**config.mk**
```make
export PLATFORM = ihp-sg13g2
export DESIGN_NAME = ret_shadow_stack
export DESIGN_NICKNAME = d
export VERILOG_FILES = /design/src/rtl/ret_shadow_stack.sv
export SDC_FILE = /design/constraint.sdc
export NUM_CORES = 1
export LEC_CHECK = 0
export BUFFER_PORTS_ARGS = -buffer_cell sg13g2_buf_2
export CAP_MARGIN = 20
export CORE_ASPECT_RATIO = 0.7
export CORE_MARGIN = 35
export CORE_UTILIZATION = 60
export CTS_CLUSTER_SIZE = 7
export DETAILED_ROUTE_END_ITERATION = 12
export PLACE_DENSITY_LB_ADDON = 0.08
export SYNTH_ARGS = -nofsm -noshare
export SYNTH_HDL_FRONTEND = slang
export SYNTH_SLANG_ARGS = --single-unit
```
**constraint.sdc**
```tcl
create_clock -name clk_i -period 2.09 [get_ports clk_i]
set_input_delay 0.1045 -clock clk_i [delete_from_list [all_inputs] [get_ports clk_i]]
set_output_delay 0.1045 -clock clk_i [all_outputs]
set_load 0.01 [all_outputs]
```
**src/rtl/ret_shadow_stack.sv**
```systemverilog
// Shadow return-address stack: calls push link values, returns pop and compare.
// Define RET_SHADOW_STACK_STICKY_EN to make faults sticky until reset.
module ret_shadow_stack #(
    parameter int unsigned DEPTH = 8,
    parameter int unsigned VLEN  = 32
) (
    input  logic                       clk_i,
    input  logic                       rst_i,
    input  logic                       en_i,
    input  logic                       clr_i,
    input  logic                       debug_mode_i,
    input  logic [1:0]                 priv_lvl_i,
    input  logic                       valid_i,
    input  logic                       is_call_i,
    input  logic                       is_return_i,
    input  logic [VLEN-1:0]            link_addr_i,
    input  logic [VLEN-1:0]            ret_target_i,
    output logic                       fault_o,
    output logic [VLEN-1:0]            fault_addr_o,
    output logic [$clog2(DEPTH):0]     depth_o,
    output logic                       overflow_o
);

    localparam int unsigned PW = $clog2(DEPTH);
    localparam int unsigned CW = PW + 1;
    localparam logic [1:0]  PRIV_LVL_U = 2'b00;

`ifdef RET_SHADOW_STACK_STICKY_EN
    typedef enum logic {RUN, FAULT} state_e;
    state_e state_q, state_d;
`endif

    logic [VLEN-1:0] stack_q [DEPTH];
    logic [PW-1:0]   topPtr_q, topPtr_d;
    logic [CW-1:0]   count_q, count_d;
    logic [7:0]      lost_q, lost_d;
    logic            overflow_q, overflow_d;
    logic            fault_q, fault_d;
    logic [VLEN-1:0] faultAddr_q, faultAddr_d;

    logic            act, frozen, faultNow, isFull, isEmpty;
    logic            pushOp, popOp, swapOp;
    logic            wrEn;
    logic [PW-1:0]   wrIdx;
    logic [VLEN-1:0] topEntry;

    assign act     = valid_i & en_i & ~debug_mode_i & (priv_lvl_i == PRIV_LVL_U);
    assign pushOp  = is_call_i & ~is_return_i;
    assign popOp   = is_return_i & ~is_call_i;
    assign swapOp  = is_call_i & is_return_i;
    assign isFull  = (count_q == CW'(DEPTH));
    assign isEmpty = (count_q == '0);
    // The array is a flop bank read combinationally, so a push in cycle N is
    // already visible to a return in cycle N+1 without a separate bypass.
    assign topEntry = stack_q[topPtr_q];

`ifdef RET_SHADOW_STACK_STICKY_EN
    assign frozen = (state_q == FAULT);
`else
    assign frozen = 1'b0;
`endif

    always_comb begin
        topPtr_d    = topPtr_q;
        count_d     = count_q;
        lost_d      = lost_q;
        overflow_d  = overflow_q;
        faultNow    = 1'b0;
        wrEn        = 1'b0;
        wrIdx       = topPtr_q;
        if (!frozen) begin
            if (clr_i) begin
                topPtr_d   = '0;
                count_d    = '0;
                lost_d     = '0;
                overflow_d = 1'b0;
            end else if (act) begin
                // A swap on an empty stack has nothing to check and degrades to a push.
                if (pushOp || (swapOp && isEmpty)) begin
                    wrEn     = 1'b1;
                    wrIdx    = topPtr_q + 1'b1;
                    topPtr_d = topPtr_q + 1'b1;
                    if (isFull) begin
                        overflow_d = 1'b1;
                        if (lost_q != 8'hFF) lost_d = lost_q + 8'd1;
                    end else begin
                        count_d = count_q + 1'b1;
                    end
                end else if (popOp || swapOp) begin
                    if (!isEmpty) begin
                        faultNow = (topEntry != ret_target_i);
                        if (popOp) begin
                            topPtr_d = topPtr_q - 1'b1;
                            count_d  = count_q - 1'b1;
                        end else begin
                            wrEn = 1'b1;
                        end
                    end else if (lost_q != 8'd0) begin
                        lost_d = lost_q - 8'd1;
                    end else begin
                        faultNow = 1'b1;
                    end
                end
            end
        end
`ifdef RET_SHADOW_STACK_STICKY_EN
        fault_d = fault_q | faultNow;
        state_d = faultNow ? FAULT : state_q;
`else
        fault_d = faultNow;
`endif
        faultAddr_d = faultNow ? ret_target_i : faultAddr_q;
    end

    always_ff @(posedge clk_i) begin
        if (rst_i) begin
`ifdef RET_SHADOW_STACK_STICKY_EN
            state_q <= RUN;
`endif
            topPtr_q    <= '0;
            count_q     <= '0;
            lost_q      <= '0;
            overflow_q  <= 1'b0;
            fault_q     <= 1'b0;
            faultAddr_q <= '0;
        end else begin
`ifdef RET_SHADOW_STACK_STICKY_EN
            state_q <= state_d;
`endif
            topPtr_q    <= topPtr_d;
            count_q     <= count_d;
            lost_q      <= lost_d;
            overflow_q  <= overflow_d;
            fault_q     <= fault_d;
            faultAddr_q <= faultAddr_d;
        end
    end

    // Entry storage carries no reset; contents are meaningless until pushed.
    always_ff @(posedge clk_i) begin
        if (!rst_i && wrEn) stack_q[wrIdx] <= link_addr_i;
    end

    assign fault_o      = fault_q;
    assign fault_addr_o = faultAddr_q;
    assign depth_o      = count_q;
    assign overflow_o   = overflow_q;

endmodule

```
# Word-level counts from Yosys, hierarchy flattened
# Memory sizes are Yosys's and may differ from the RTL's. A register that Yosys moved wholly into a read port is not among the register bits.
# Index checks and enable logic that the tools add are counted.
# Widths: inputs -> output; s select.
dict set report word_totals {
  memories 1
  input_bits 74
  elab_cells 80
  register_bits 49
  ramBits 256
  output_inout_bits 38
}
dict set report classes {
  eq_ne 7
  n_reduce_logical 17
  n_bitwise 9
  add_sub_neg 6
  n_mux 34
}
# name depth word_bits rd rd_clocked_by_memory_dff write_ports line
set mem_list {}
lappend mem_list {stack_q 8 32 1 1 1 33} ;# logic [VLEN-1:0] stack_q [DEPTH];
# cell count
set ops {}
lappend ops {{$mux 8} 6}
lappend ops {{$ne 32x32->1} 1}
lappend ops {{$mux 3} 9}
lappend ops {{$mux 4} 5}
lappend ops {{$mux 1} 14}
lappend ops {{$add 8x1->8 const B} 1}
lappend ops {{$ne 8x8->1 const B} 1}
lappend ops {{$reduce_bool 2->1} 4}
lappend ops {{$reduce_bool 8->1} 1}
lappend ops {{$sub 8x1->8 const B} 1}
lappend ops {{$and 1x1->1} 6}
lappend ops {{$reduce_and 6->1} 1}
lappend ops {{$reduce_and 5->1} 1}
lappend ops {{$add 4x1->4 const B} 1}
lappend ops {{$eq 4x4->1 const B} 1}
lappend ops {{$logic_not 4->1} 1}
lappend ops {{$ne 2x1->1 const B} 2}
lappend ops {{$ne 2x2->1 const B} 2}
lappend ops {{$reduce_and 4->1} 1}
lappend ops {{$sub 4x1->4 const B} 1}
lappend ops {{$add 3x1->3 const B} 1}
lappend ops {{$not 1->1} 3}
lappend ops {{$reduce_and 3->1} 1}
lappend ops {{$sub 3x1->3 const B} 1}
lappend ops {{5 further kinds} 7}

# Logic depth before layout (Yosys ltp)
# Gate-level depths: netlist of the first run.
dict set report depth {
  depth_word 11
  ltp_mapped 13
  ltp_nobuf 7
}

# Worst setup path after synthesis of the first run
# OpenSTA, ideal clock, no wires.
dict set report synth_path {
  path_kind {reg2reg}
  startpoint {register with a tool-made name}
  endpoint {register faultAddr_q[0] (netlist: fault_addr_o[0])}
  n_path_buf 5
  stages_incl_launch_ff 13
  slack_ns 0.346
  t_required_ns 1.969
  setup_time_ns 0.121
  period_less_slack_ns 1.744
  arrival_ns 1.623
  path_cell_list {dfrbpq_1 buf_4 buf_4 mux4_1 mux2_1 xnor2_1 nor4_1 nand4_1 buf_1 buf_4 buf_4 or4_1 nand3_1}
}
# element line
set synth_lines {}
lappend synth_lines {{end signal, assigned} 135} ;# faultAddr_q <= faultAddr_d;
lappend synth_lines {{end, declared} 39} ;# logic [VLEN-1:0] faultAddr_q, faultAddr_d;

# Worst setup path in the final report of the first run
dict set report layout_path {
  startpoint {register count_q[3] (netlist: depth_o[3])}
  endpoint {memory stack_q[0][11]}
}
dict set report layout_via {
  elab_chain_len 9
  elab_cells_between_ends 14
  cone_classes {10 x mux; 4 x reduce/logical}
}
# element line
set layout_rtl {}
lappend layout_rtl {{start, declared} 35} ;# logic [CW-1:0] count_q, count_d;
lappend layout_rtl {{start signal, assigned} 131} ;# count_q <= count_d;
lappend layout_rtl {{$logic_not 4->1 *} 52} ;# assign isEmpty = (count_q == '0);
lappend layout_rtl {{$mux 1 or $logic_and 1x1->1 (tied branches)} {90, 79}}
lappend layout_rtl {{$mux 1 or $logic_or 1x1->1 (tied branches)} {89, 79}}
lappend layout_rtl {{$mux 1} 79} ;# if (pushOp || (swapOp && isEmpty)) begin
lappend layout_rtl {{$mux 1} 77} ;# end else if (act) begin
lappend layout_rtl {{$mux 1} 72} ;# if (clr_i) begin
lappend layout_rtl {{$logic_and 1x1->1} 141} ;# if (!rst_i && wrEn) stack_q[wrIdx] <= link_addr_i;
lappend layout_rtl {{$mux 1} 141}
lappend layout_rtl {{$mux 1 (not written as such)} 141}
lappend layout_rtl {{end, declared} 33}
# Every way passes the cells marked *; elsewhere a longest branch is shown, timed or not.

==> results.md, run 1 <==
- Final period utilization: 95.27%
- Slew headroom: 84.77%
- DIE HEIGHT: 254.7 microns
- Clock sink total: 308
- Nets: 1811
- Placed cells: 1669
- Initial core utilization: 61.16%
- CP max-delay cell: or2_1
- Die Area: 85040 sq um
- Worst Setup Start Kind: flip-flop
- 1st-iter DRT viols: 536
- Synth area leaders: dfrbpq_1, mux2_1, mux4_1, mux2_2, buf_4
- Max-fanout violation count: 0
- CP Cell Sequence: or4_2 > a21oi_1 > nand3_1 > nand2b_1 > mux2_1 > or2_1 > buf_4 > mux2_1
- Area Overhead vs Synth: 18.97%
- Largest net degree at the start of global routing: 9
- Compound-Gate Fraction of Synth Area: 2.863%
- Die Wd: 333.9 microns
- Most frequent cells in the layout: tiehi, dfrbpq_1, mux2_1, buf_2, buf_1
- Status: finished, final reports clean
- Setup CP Type: flip-flop to flip-flop
- Final core utilization: 72.76%
- Max Root-Sink Buffers: 3
- Fmax: 0.5022 GHz
- Post-synthesis mux area share: 26.89%
- CTS Buf Count: 53
- Unrepaired setup endpoints after global routing: yes
- Placeable Area: 47810 sq um
- Detailed-route wire length per cell: 31.55 microns
- Vias: 10270
- Pre-CTS WS: 21.90 ps
- Hold WS: 28.23 ps
- Fin. Hold Viols: 0
- Post-synth top area share: 51.60%
- Final worst slack: 98.91 ps
- Worst skew pair latency: 330 ps
- Worst Tran Pin Value: 382.0 ps
- Synth unique cells: 36
- GR Util All Layers: 8.286%
- Antenna Nets Post-Route: 0
- Cells after synthesis: 1232
- FF-to-FF path depth: 8
- XOR/XNOR Fraction of Synth Area: 2.482%
- Syn_area_per_cell: 23.74 sq um
- CTS clk-pin slew, worst paths: 30 ps
- Worst path most repeated cell: mux2_1
- Crit Path Max Fanout: 7
- Non-filler instance count after layout: 1739
- First drt pass iteration count: 5
- Final wirelength: 54870 microns
- Yosys reg bits: 308
- Biggest cell delay along the critical path: 310 ps
- Worst vdd ir: 6279 uV
- Final Max Slew Viols: 0
- Largest area contributor in the netlist: dfrbpq_1
- Pleak: 1075 nW
- Row count: 48
- Hold Path Cell Cnt: 2
- Hold Crit Class: primary input to flip-flop
- Htree depth: 3
- Drt via density: 5.906
- Clock Skew: 9.665 ps
- TritonCTS clock tree: built
- Clock period minus final worst setup slack: 1991 ps
- Vias in the first global route: 11114
- Critical path arrival: 2190 ps
- Total gr overflow: 0
- YS warnings: 1
- Finish-stage setup viols: 0
- Largest family of logic cells by synthesized area: multiplexers
- N_taps: 0
- Max-cap violations: 0
- Antenna violations before repair: 0
- # IOs: 112
- WP data required: 2290 ps
- Gp weighted congestion: 0.5365
- Drc violations: 0
- Power Density: 401.1 nW/um^2
- Worst setup EP type: flip-flop
- Cell Area, Synth: 29240 sq um
- Post-synthesis simple-gate area fraction: 8.563%
- Share of cells above drive strength 1: 19.72%
- Root buffer cell: buf_8
- DPL Wire Length: 42300 microns
- Antenna Cells: 0
- Port Buf Inserts: 111
- Most common cell after layout, fill and taps aside: tiehi
- First-pass GRT wire length: 82840 microns
- Post-synthesis sequential area ratio: 51.60%
## final timing paths
check	startpoint	endpoint	slack, ps
worst max-delay path	depth_o[3]$_SDFFE_PP0P_	stack_q[0][11]$_DFFE_PP_	100
worst min-delay path	link_addr_i[19]	stack_q[6][19]$_DFFE_PP_	30
worst max register to register	depth_o[3]$_SDFFE_PP0P_	stack_q[0][11]$_DFFE_PP_	100
worst min register to register	overflow_o$_SDFFE_PP0P_	overflow_o$_SDFFE_PP0P_	280
## power by group
part           switching, W  total (W)  internal [W]
sequential        0.0000220    0.00809       0.00807
clock               0.00179    0.00543       0.00363
combinational      0.000242   0.000435      0.000193
total               0.00206     0.0140        0.0119
## synthesized netlist by cell type (all sizes together)
cell,count
a22oi,32
a221oi,1
a21oi,8
or3,2
or4,34
xor2,10
and4,1
mux2,291
nand2,8
buf,143
or2,10
nor3,40
and2,1
xnor2,40
dfrbpq,308
mux4,64
nand3,37
nor2b,36
nand4,12
nor4,8
inv,36
a21o,1
nand2b,40
tiehi,1
and3,1
o21ai,43
nor2,24
## critical path, delay by kind of cell (launching register included)
family,cells,cell delay [ps]
compound gates,1,210
flops,1,240
buf+inv,1,250
simple gates,4,850
mux,2,310
## layout make-up
| cell class | instances | area (sq um) |
|---|---|---|
| multi-input combinational | 744 | 11960 |
| sequential | 308 | 15090 |
| fill | 1951 | 13020 |
| timing repair buffer | 286 | 2914 |
| inverter | 36 | 196.0 |
| clock buffer | 57 | 2390 |
| tie | 308 | 2235 |
## per-layer routing
layer / global-route usage, % / wire (microns)
Metal5: 0 / 0
Metal4: 0.01477 / 753
Metal2: 18.30 / 26900
Metal3: 15.09 / 27210
## kinds of logic after synthesis
logic type,Yosys count
compound gates,85
simple gates,254
mux,355
buf+inv,179
xor+xnor,50
other cells,1
flops,308
## sequential cells by signal, indices dropped and copies added, names as in the netlist, named ones only
name and flops:
lost_q 8, topPtr_q 3, fault_o 1, overflow_o 1, stack_q 256, fault_addr_o 32
depth_o 4
## per-stage QoR
stage                     power, W  area (sq um)  setup TNS [ps]
after detailed placement  0.008567         32150               0
after global placement    0.008560         32140               0
after floorplan           0.008458         31470               0
after CTS                  0.01396         34650               0
final                      0.01395         34790               0
after global routing       0.01423         34790          -8.769
## timing repair
item                                    in CTS  in global routing
resized for setup                            0                 19
hold endpoints to repair                     8                  6
hold buffers                                 7                  2
endpoints found under the setup margin       0                 88
setup buffers                                0                  4
Note: power is estimated with default switching activity, not from simulation.
==> run 2: changes to the inputs <==
--- a/config.mk
+++ b/config.mk
@@ -6,10 +6,9 @@
 export NUM_CORES = 1
 export LEC_CHECK = 0
 export BUFFER_PORTS_ARGS = -buffer_cell sg13g2_buf_2
-export CAP_MARGIN = 20
 export CORE_ASPECT_RATIO = 0.7
 export CORE_MARGIN = 35
-export CORE_UTILIZATION = 60
+export CORE_UTILIZATION = 38
 export CTS_CLUSTER_SIZE = 7
 export DETAILED_ROUTE_END_ITERATION = 12
 export PLACE_DENSITY_LB_ADDON = 0.08
==> results.md, run 2 (synthesis gave the netlist of run 1 again) <==
- Max-cap violations: 0 (unchanged)
- Gp weighted congestion: 0.4888 (-8.9%)
- GR peak layer: Metal2
- GR Util All Layers: 6.512% (-1.8 points)
- DIE HEIGHT: 302.1 microns (+19%)
- Internal power: 0.01222 W (+2.7%)
- Hold Crit Class: primary input to flip-flop
- Worst setup EP type: flip-flop
- Crit Path Max Fanout: 8 (+1)
- TritonCTS clock tree: built
- Final Max Slew Viols: 0 (unchanged)
- Power share of the combinational group: 3.0% (about the same)
- Worst skew pair latency: 280 ps (-50 ps)
- Non-filler instance count after layout: 1735 (-0.23%)
- Metal2 global-route usage: 14.67% (-3.6 points)
- Worst Setup Start Kind: flip-flop
- Critical path arrival: 2120 ps (-70 ps)
- Clock period minus final worst setup slack: 1964 ps (-27.00 ps)
- Clock power frac: 40.8% (+1.9 points)
- Share of cells above drive strength 1: 19.94% (+0.22 points)
- Status: finished, final reports clean
- Setup CP Type: flip-flop to flip-flop
- Antenna Nets Post-Route: 0 (unchanged)
- Sw Pwr: 0.002193 W (+6.5%)
- Port Buf Inserts: 111 (unchanged)
- Most frequent cells in the layout: tiehi, dfrbpq_1, mux2_1, buf_2, buf_1
- Power Density: 413.3 nW/um^2 (+3.1%)
- Drc violations: 0 (unchanged)
- Post-route cell area: 34880 sq um (+0.25%)
- CTS hold repair buffers: 0 (-7)
- Total gr overflow: 0 (unchanged)
- Antenna Cells: 0 (unchanged)
- Unrepaired setup endpoints after global routing: yes
- Die Area: 121300 sq um (+43%)
- Fin. Hold Viols: 0 (unchanged)
- Most common cell after layout, fill and taps aside: tiehi
- Metal4 GRT Util: 0% (-0.015 points)
- Nets: 1807 (-0.22%)
- Pleak: 2746 nW (+160%)
- Largest Register: stack_q
- Antenna violations before repair: 1 (+1)
- Pre-CTS WS: -64.07 ps (-85.97 ps)
- Area occupied by registers: 15090 sq um (about the same)
- Area Overhead vs Synth: 19.27%
- Fmax: 0.5091 GHz (+1.4%)
- Clock sink total: 308 (unchanged)
- First-pass GRT wire length: 88390 microns (+6.7%)
- Htree depth: 3 (unchanged)
- Largest net degree at the start of global routing: 9 (unchanged)
- Die Wd: 401.6 microns (+20%)
- Placed cells: 1675 (+0.36%)
- Hold WS: 75.63 ps (+47.40 ps)
- Worst Tran Pin Value: 451.4 ps (+69.46 ps)
- Root buffer cell: buf_16
- Finish-stage setup viols: 0 (unchanged)
- Max FFs per register: 256 (unchanged)
- Initial core utilization: 38.93% (-22 points)
- Multi-input logic area: 11950 sq um (about the same)
- WP data required: 2250 ps (-40 ps)
- Vias in the first global route: 11311 (+1.8%)
- Placeable Area: 75120 sq um (+57%)
- Slew headroom: 82.00% (-2.8 points)
- Detailed-route wire length per cell: 35.08 microns (+11%)
- N_taps: 0 (unchanged)
- CTS Buf Count: 53 (unchanged)
- Clock Skew: 8.336 ps (-1.329 ps)
- Filler cells: 4230 (+120%)
- Setup TNS: 0 ps (unchanged)
- Max Root-Sink Buffers: 3 (unchanged)
- Final worst slack: 125.9 ps (+27.00 ps)
- # IOs: 112 (unchanged)
- Worst vdd ir: 4973 uV (-21%)
- DPL Wire Length: 46900 microns (+11%)
- Post-DP Area: 32200 sq um (+0.18%)
- Final wirelength: 60870 microns (+11%)
- Drt via density: 5.876 (-0.50%)
- Seq pwr share: 56.2% (-1.8 points)
- Max-fanout violation count: 0 (unchanged)
- 1st-iter DRT viols: 412 (-23%)
- CTS clk-pin slew, worst paths: 20 ps (about the same)
- Final period utilization: 93.98% (-1.3 points)
- Vias: 10195 (-0.73%)
- Row count: 60 (+25%)
- Sw frac: 15.21% (+0.46 points)
- Metal3 GRT Util: 11.64% (-3.4 points)
- First drt pass iteration count: 4 (-1)
## run 2: changes by cell type in the layout (fill, tap and decap cells not counted), sizes merged
| cell | before | now |
|---|---|---|
| dlygate4sd3 | 9 | 0 |
| buf | 334 | 339 |
## run 2: layer usage
layer	share of wire (%)	vias up	routed length (microns)
Metal1	-	5429	-
Metal2	51	4676	31010
Metal3	48	82	29460
Metal4	0.59	8	357
Metal5	0.069	-	42
## run 2: power by group through the flow
stage | combinational [W] | clock [W] | sequential, W
CTS | 0.000429 | 0.00596 | 0.00809
global route | 0.000482 | 0.00619 | 0.00810
finish | 0.000432 | 0.00589 | 0.00810
floorplan | 0.000309 | 0 | 0.00815
detailed placement | 0.000427 | 0 | 0.00816
global placement | 0.000426 | 0 | 0.00816
## run 2: timing repair
| item | in CTS | in global routing |
|---|---|---|
| setup buffers | 0 | 3 |
| setup endpoints to repair | 30 | 106 |
| endpoints found under the hold margin | 0 | 0 |
| pin swaps | 1 | 4 |
| resized for setup | 3 | 14 |
## run 2: area by class of cell
type / count / share of cell area, %
Timing Repair Buffer: 282 / 8.064
Clock buffer: 57 / 7.413
Sequential cell: 308 / 43.28
Inverter: 36 / 0.5619
Tie cell: 308 / 6.409
Multi-Input combinational cell: 744 / 34.27
## run 2: through the flow
step           util, %  power (W)
2_1_floorplan        -   0.008458
3_3_place_gp     42.87   0.008585
3_5_place_dp     42.87   0.008585
4_1_cts          46.34    0.01449
5_1_grt          46.43    0.01477
6_report         46.43    0.01441
## run 2: worst paths after layout
path | startpoint | end | slack (ps) | depth (start not counted)
min reg2reg | overflow_o$_SDFFE_PP0P_ | overflow_o$_SDFFE_PP0P_ | 290 | 2
max reg2reg | flip-flop | fault_addr_o[9]$_SDFFE_PP0P_ | 130 | 12
min | link_addr_i[14] | stack_q[3][14]$_DFFE_PP_ | 80 | 2
max | flip-flop | fault_addr_o[9]$_SDFFE_PP0P_ | 130 | 12
## run 2: worst max-delay path, stage by stage (launching register included)
cell and delay, ps:
dfrbpq_2 220, buf_8 110, buf_2 160, mux4_1 270, mux2_1 130, xnor2_1 100, nor3_1 120, nand4_1 140
buf_4 120, buf_1 100, buf_2 120, or4_1 210, nand3_1 40
==> run 3: changes to the inputs <==
--- a/config.mk
+++ b/config.mk
@@ -6,6 +6,8 @@
 export NUM_CORES = 1
 export LEC_CHECK = 0
 export BUFFER_PORTS_ARGS = -buffer_cell sg13g2_buf_2
+export CELL_PAD_IN_SITES_DETAIL_PLACEMENT = 1
+export CELL_PAD_IN_SITES_GLOBAL_PLACEMENT = 2
 export CORE_ASPECT_RATIO = 0.7
 export CORE_MARGIN = 35
 export CORE_UTILIZATION = 38
==> results.md, run 3 (synthesis gave the netlist of run 1 again) <==
- 1st-iter DRT viols: 306 (-26%)
- Max FFs per register: 256 (unchanged)
- Clock period minus final worst setup slack: 2016 ps (+51.53 ps)
- CTS Buf Count: 53 (unchanged)
- DIE HEIGHT: 302.1 microns (unchanged)
- Die Area: 121300 sq um (unchanged)
- Root buffer cell: buf_16
- Slew headroom: 84.40% (+2.4 points)
- Antenna Nets Post-Route: 0 (unchanged)
- TritonCTS clock tree: built
- Hold Crit Class: primary input to flip-flop
- Placeable Area: 75120 sq um (unchanged)
- Row count: 60 (unchanged)
- Setup CP Type: flip-flop to flip-flop
- First-pass GRT wire length: 91750 microns (+3.8%)
- Total gr overflow: 0 (unchanged)
- Fmax: 0.4961 GHz (-2.6%)
- Htree depth: 3 (unchanged)
- First drt pass iteration count: 4 (unchanged)
- CTS hold repair buffers: 0 (unchanged)
- Detailed-route wire length per cell: 36.20 microns (+3.2%)
- Share of cells above drive strength 1: 20.65% (+0.71 points)
- DPL Wire Length: 48730 microns (+3.9%)
- Worst setup EP type: flip-flop
- Max-cap violations: 0 (unchanged)
- Clock Skew: 9.665 ps (+1.329 ps)
- Worst Setup Start Kind: flip-flop
- Largest Register: stack_q
- Power Density: 410.5 nW/um^2 (-0.67%)
- Drc violations: 0 (unchanged)
- Hold WS: 71.28 ps (-4.349 ps)
- Worst vdd ir: 4224 uV (-15%)
- Initial core utilization: 38.93% (unchanged)
- Worst Tran Pin Value: 391.0 ps (-60.37 ps)
- Final Max Slew Viols: 0 (unchanged)
- Finish-stage setup viols: 0 (unchanged)
- Port Buf Inserts: 111 (unchanged)
- Critical path arrival: 2170 ps (+50 ps)
- Fin. Hold Viols: 0 (unchanged)
- Status: finished, final reports clean
- Setup TNS: 0 ps (unchanged)
- Crit Path Max Fanout: 8 (unchanged)
- N_taps: 0 (unchanged)
- Biggest cell delay along the critical path: 270 ps (about the same)
- GR Util All Layers: 6.669% (+0.16 points)
- Vias: 10166 (-0.28%)
- Most frequent cells in the layout: tiehi, dfrbpq_1, mux2_1, buf_2, mux2_2
- CP Cell Sequence: buf_8 > buf_8 > mux4_1 > mux2_1 > xnor2_1 > nand4_1 > or3_1 > buf_8 > buf_8 > or4_1 > nand3_1
- Pleak: 2619 nW (-4.6%)
- Antenna violations before repair: 0 (-1)
- WP data required: 2240 ps (about the same)
- CTS clk-pin slew, worst paths: 20 ps (about the same)
- Worst skew pair latency: 280 ps (about the same)
- Clock sink total: 308 (unchanged)
- Die Wd: 401.6 microns (unchanged)
- Final wirelength: 62590 microns (+2.8%)
- Area Overhead vs Synth: 20.08%
- Nets: 1801 (-0.33%)
- Largest net degree at the start of global routing: 9 (unchanged)
- Antenna Cells: 0 (unchanged)
- Final period utilization: 96.44% (+2.5 points)
- Filler cells: 4646 (+9.8%)
- Worst path most repeated cell: buf_8
- Drt via density: 5.880 (about the same)
- Unrepaired setup endpoints after global routing: yes
- CP max-delay cell: or3_1
- Max Root-Sink Buffers: 3 (unchanged)
- Max-fanout violation count: 0 (unchanged)
- Most common cell after layout, fill and taps aside: tiehi
- # IOs: 112 (unchanged)
- Vias in the first global route: 11772 (+4.1%)
- Gp weighted congestion: 0.4895 (+0.14%)
[run 3: layout make-up]
type	count	area, sq um	share of cell area [%]
multi-input combinational	744	11960	34.06
sequential	308	15090	42.98
clock buffer	57	2586	7.363
tie	308	2235	6.366
timing repair buffer	276	3045	8.670
inverter	36	196.0	0.5580
[run 3: per-layer routing]
layer   vias up  share of wire [%]  wire (microns)  global-route usage (%)
Metal2     4694                 51           32120                   15.12
Metal3       52                 48           29950                   11.83
Metal5        -                  0               0                       0
Metal1     5420                  -               -                       -
Metal4        0               0.82             514                 0.02434
[run 3: what timing repair did]
action,CTS,global route
pin swaps,3,12
setup buffers,1,5
setup endpoints to repair,33,90
gates resized for setup,5,34
[run 3: path summary, 6_finish.rpt]
kind / start / end / slack, ps / depth (start not counted)
min: clr_i / depth_o[2]$_SDFFE_PP0P_ / 70 / 3
max reg2reg: flip-flop / fault_addr_o[11]$_SDFFE_PP0P_ / 70 / 11
min reg2reg: overflow_o$_SDFFE_PP0P_ / overflow_o$_SDFFE_PP0P_ / 290 / 2
max: flip-flop / fault_addr_o[11]$_SDFFE_PP0P_ / 70 / 11
[run 3: worst max-delay path: cells and delay by family, from the launching register on]
| family | cells | cell delay [ps] |
|---|---|---|
| mux | 2 | 390 |
| buf+inv | 4 | 420 |
| simple gates | 4 | 770 |
| xor+xnor | 1 | 80 |
| flops | 1 | 220 |
[run 3: stage by stage]
step	worst slack [ps]	power [W]	utilization, %	instances	cell area [sq um]
finish	74.39	0.01442	46.75	1729	35120
global route	-58.22	0.01476	46.75	1729	35120
CTS	7.200	0.01449	46.44	1724	34880
detailed placement	-350.1	0.008588	42.95	1666	32270
global placement	-358.9	0.008584	42.95	1666	32270
floorplan	346.1	0.008458	-	1539	31470
[run 3: where the power goes]
part	internal, W	total, W	switching, W
Sequential	0.00807	0.00810	0.0000220
Clock	0.00396	0.00589	0.00193
Combinational	0.000185	0.000434	0.000249
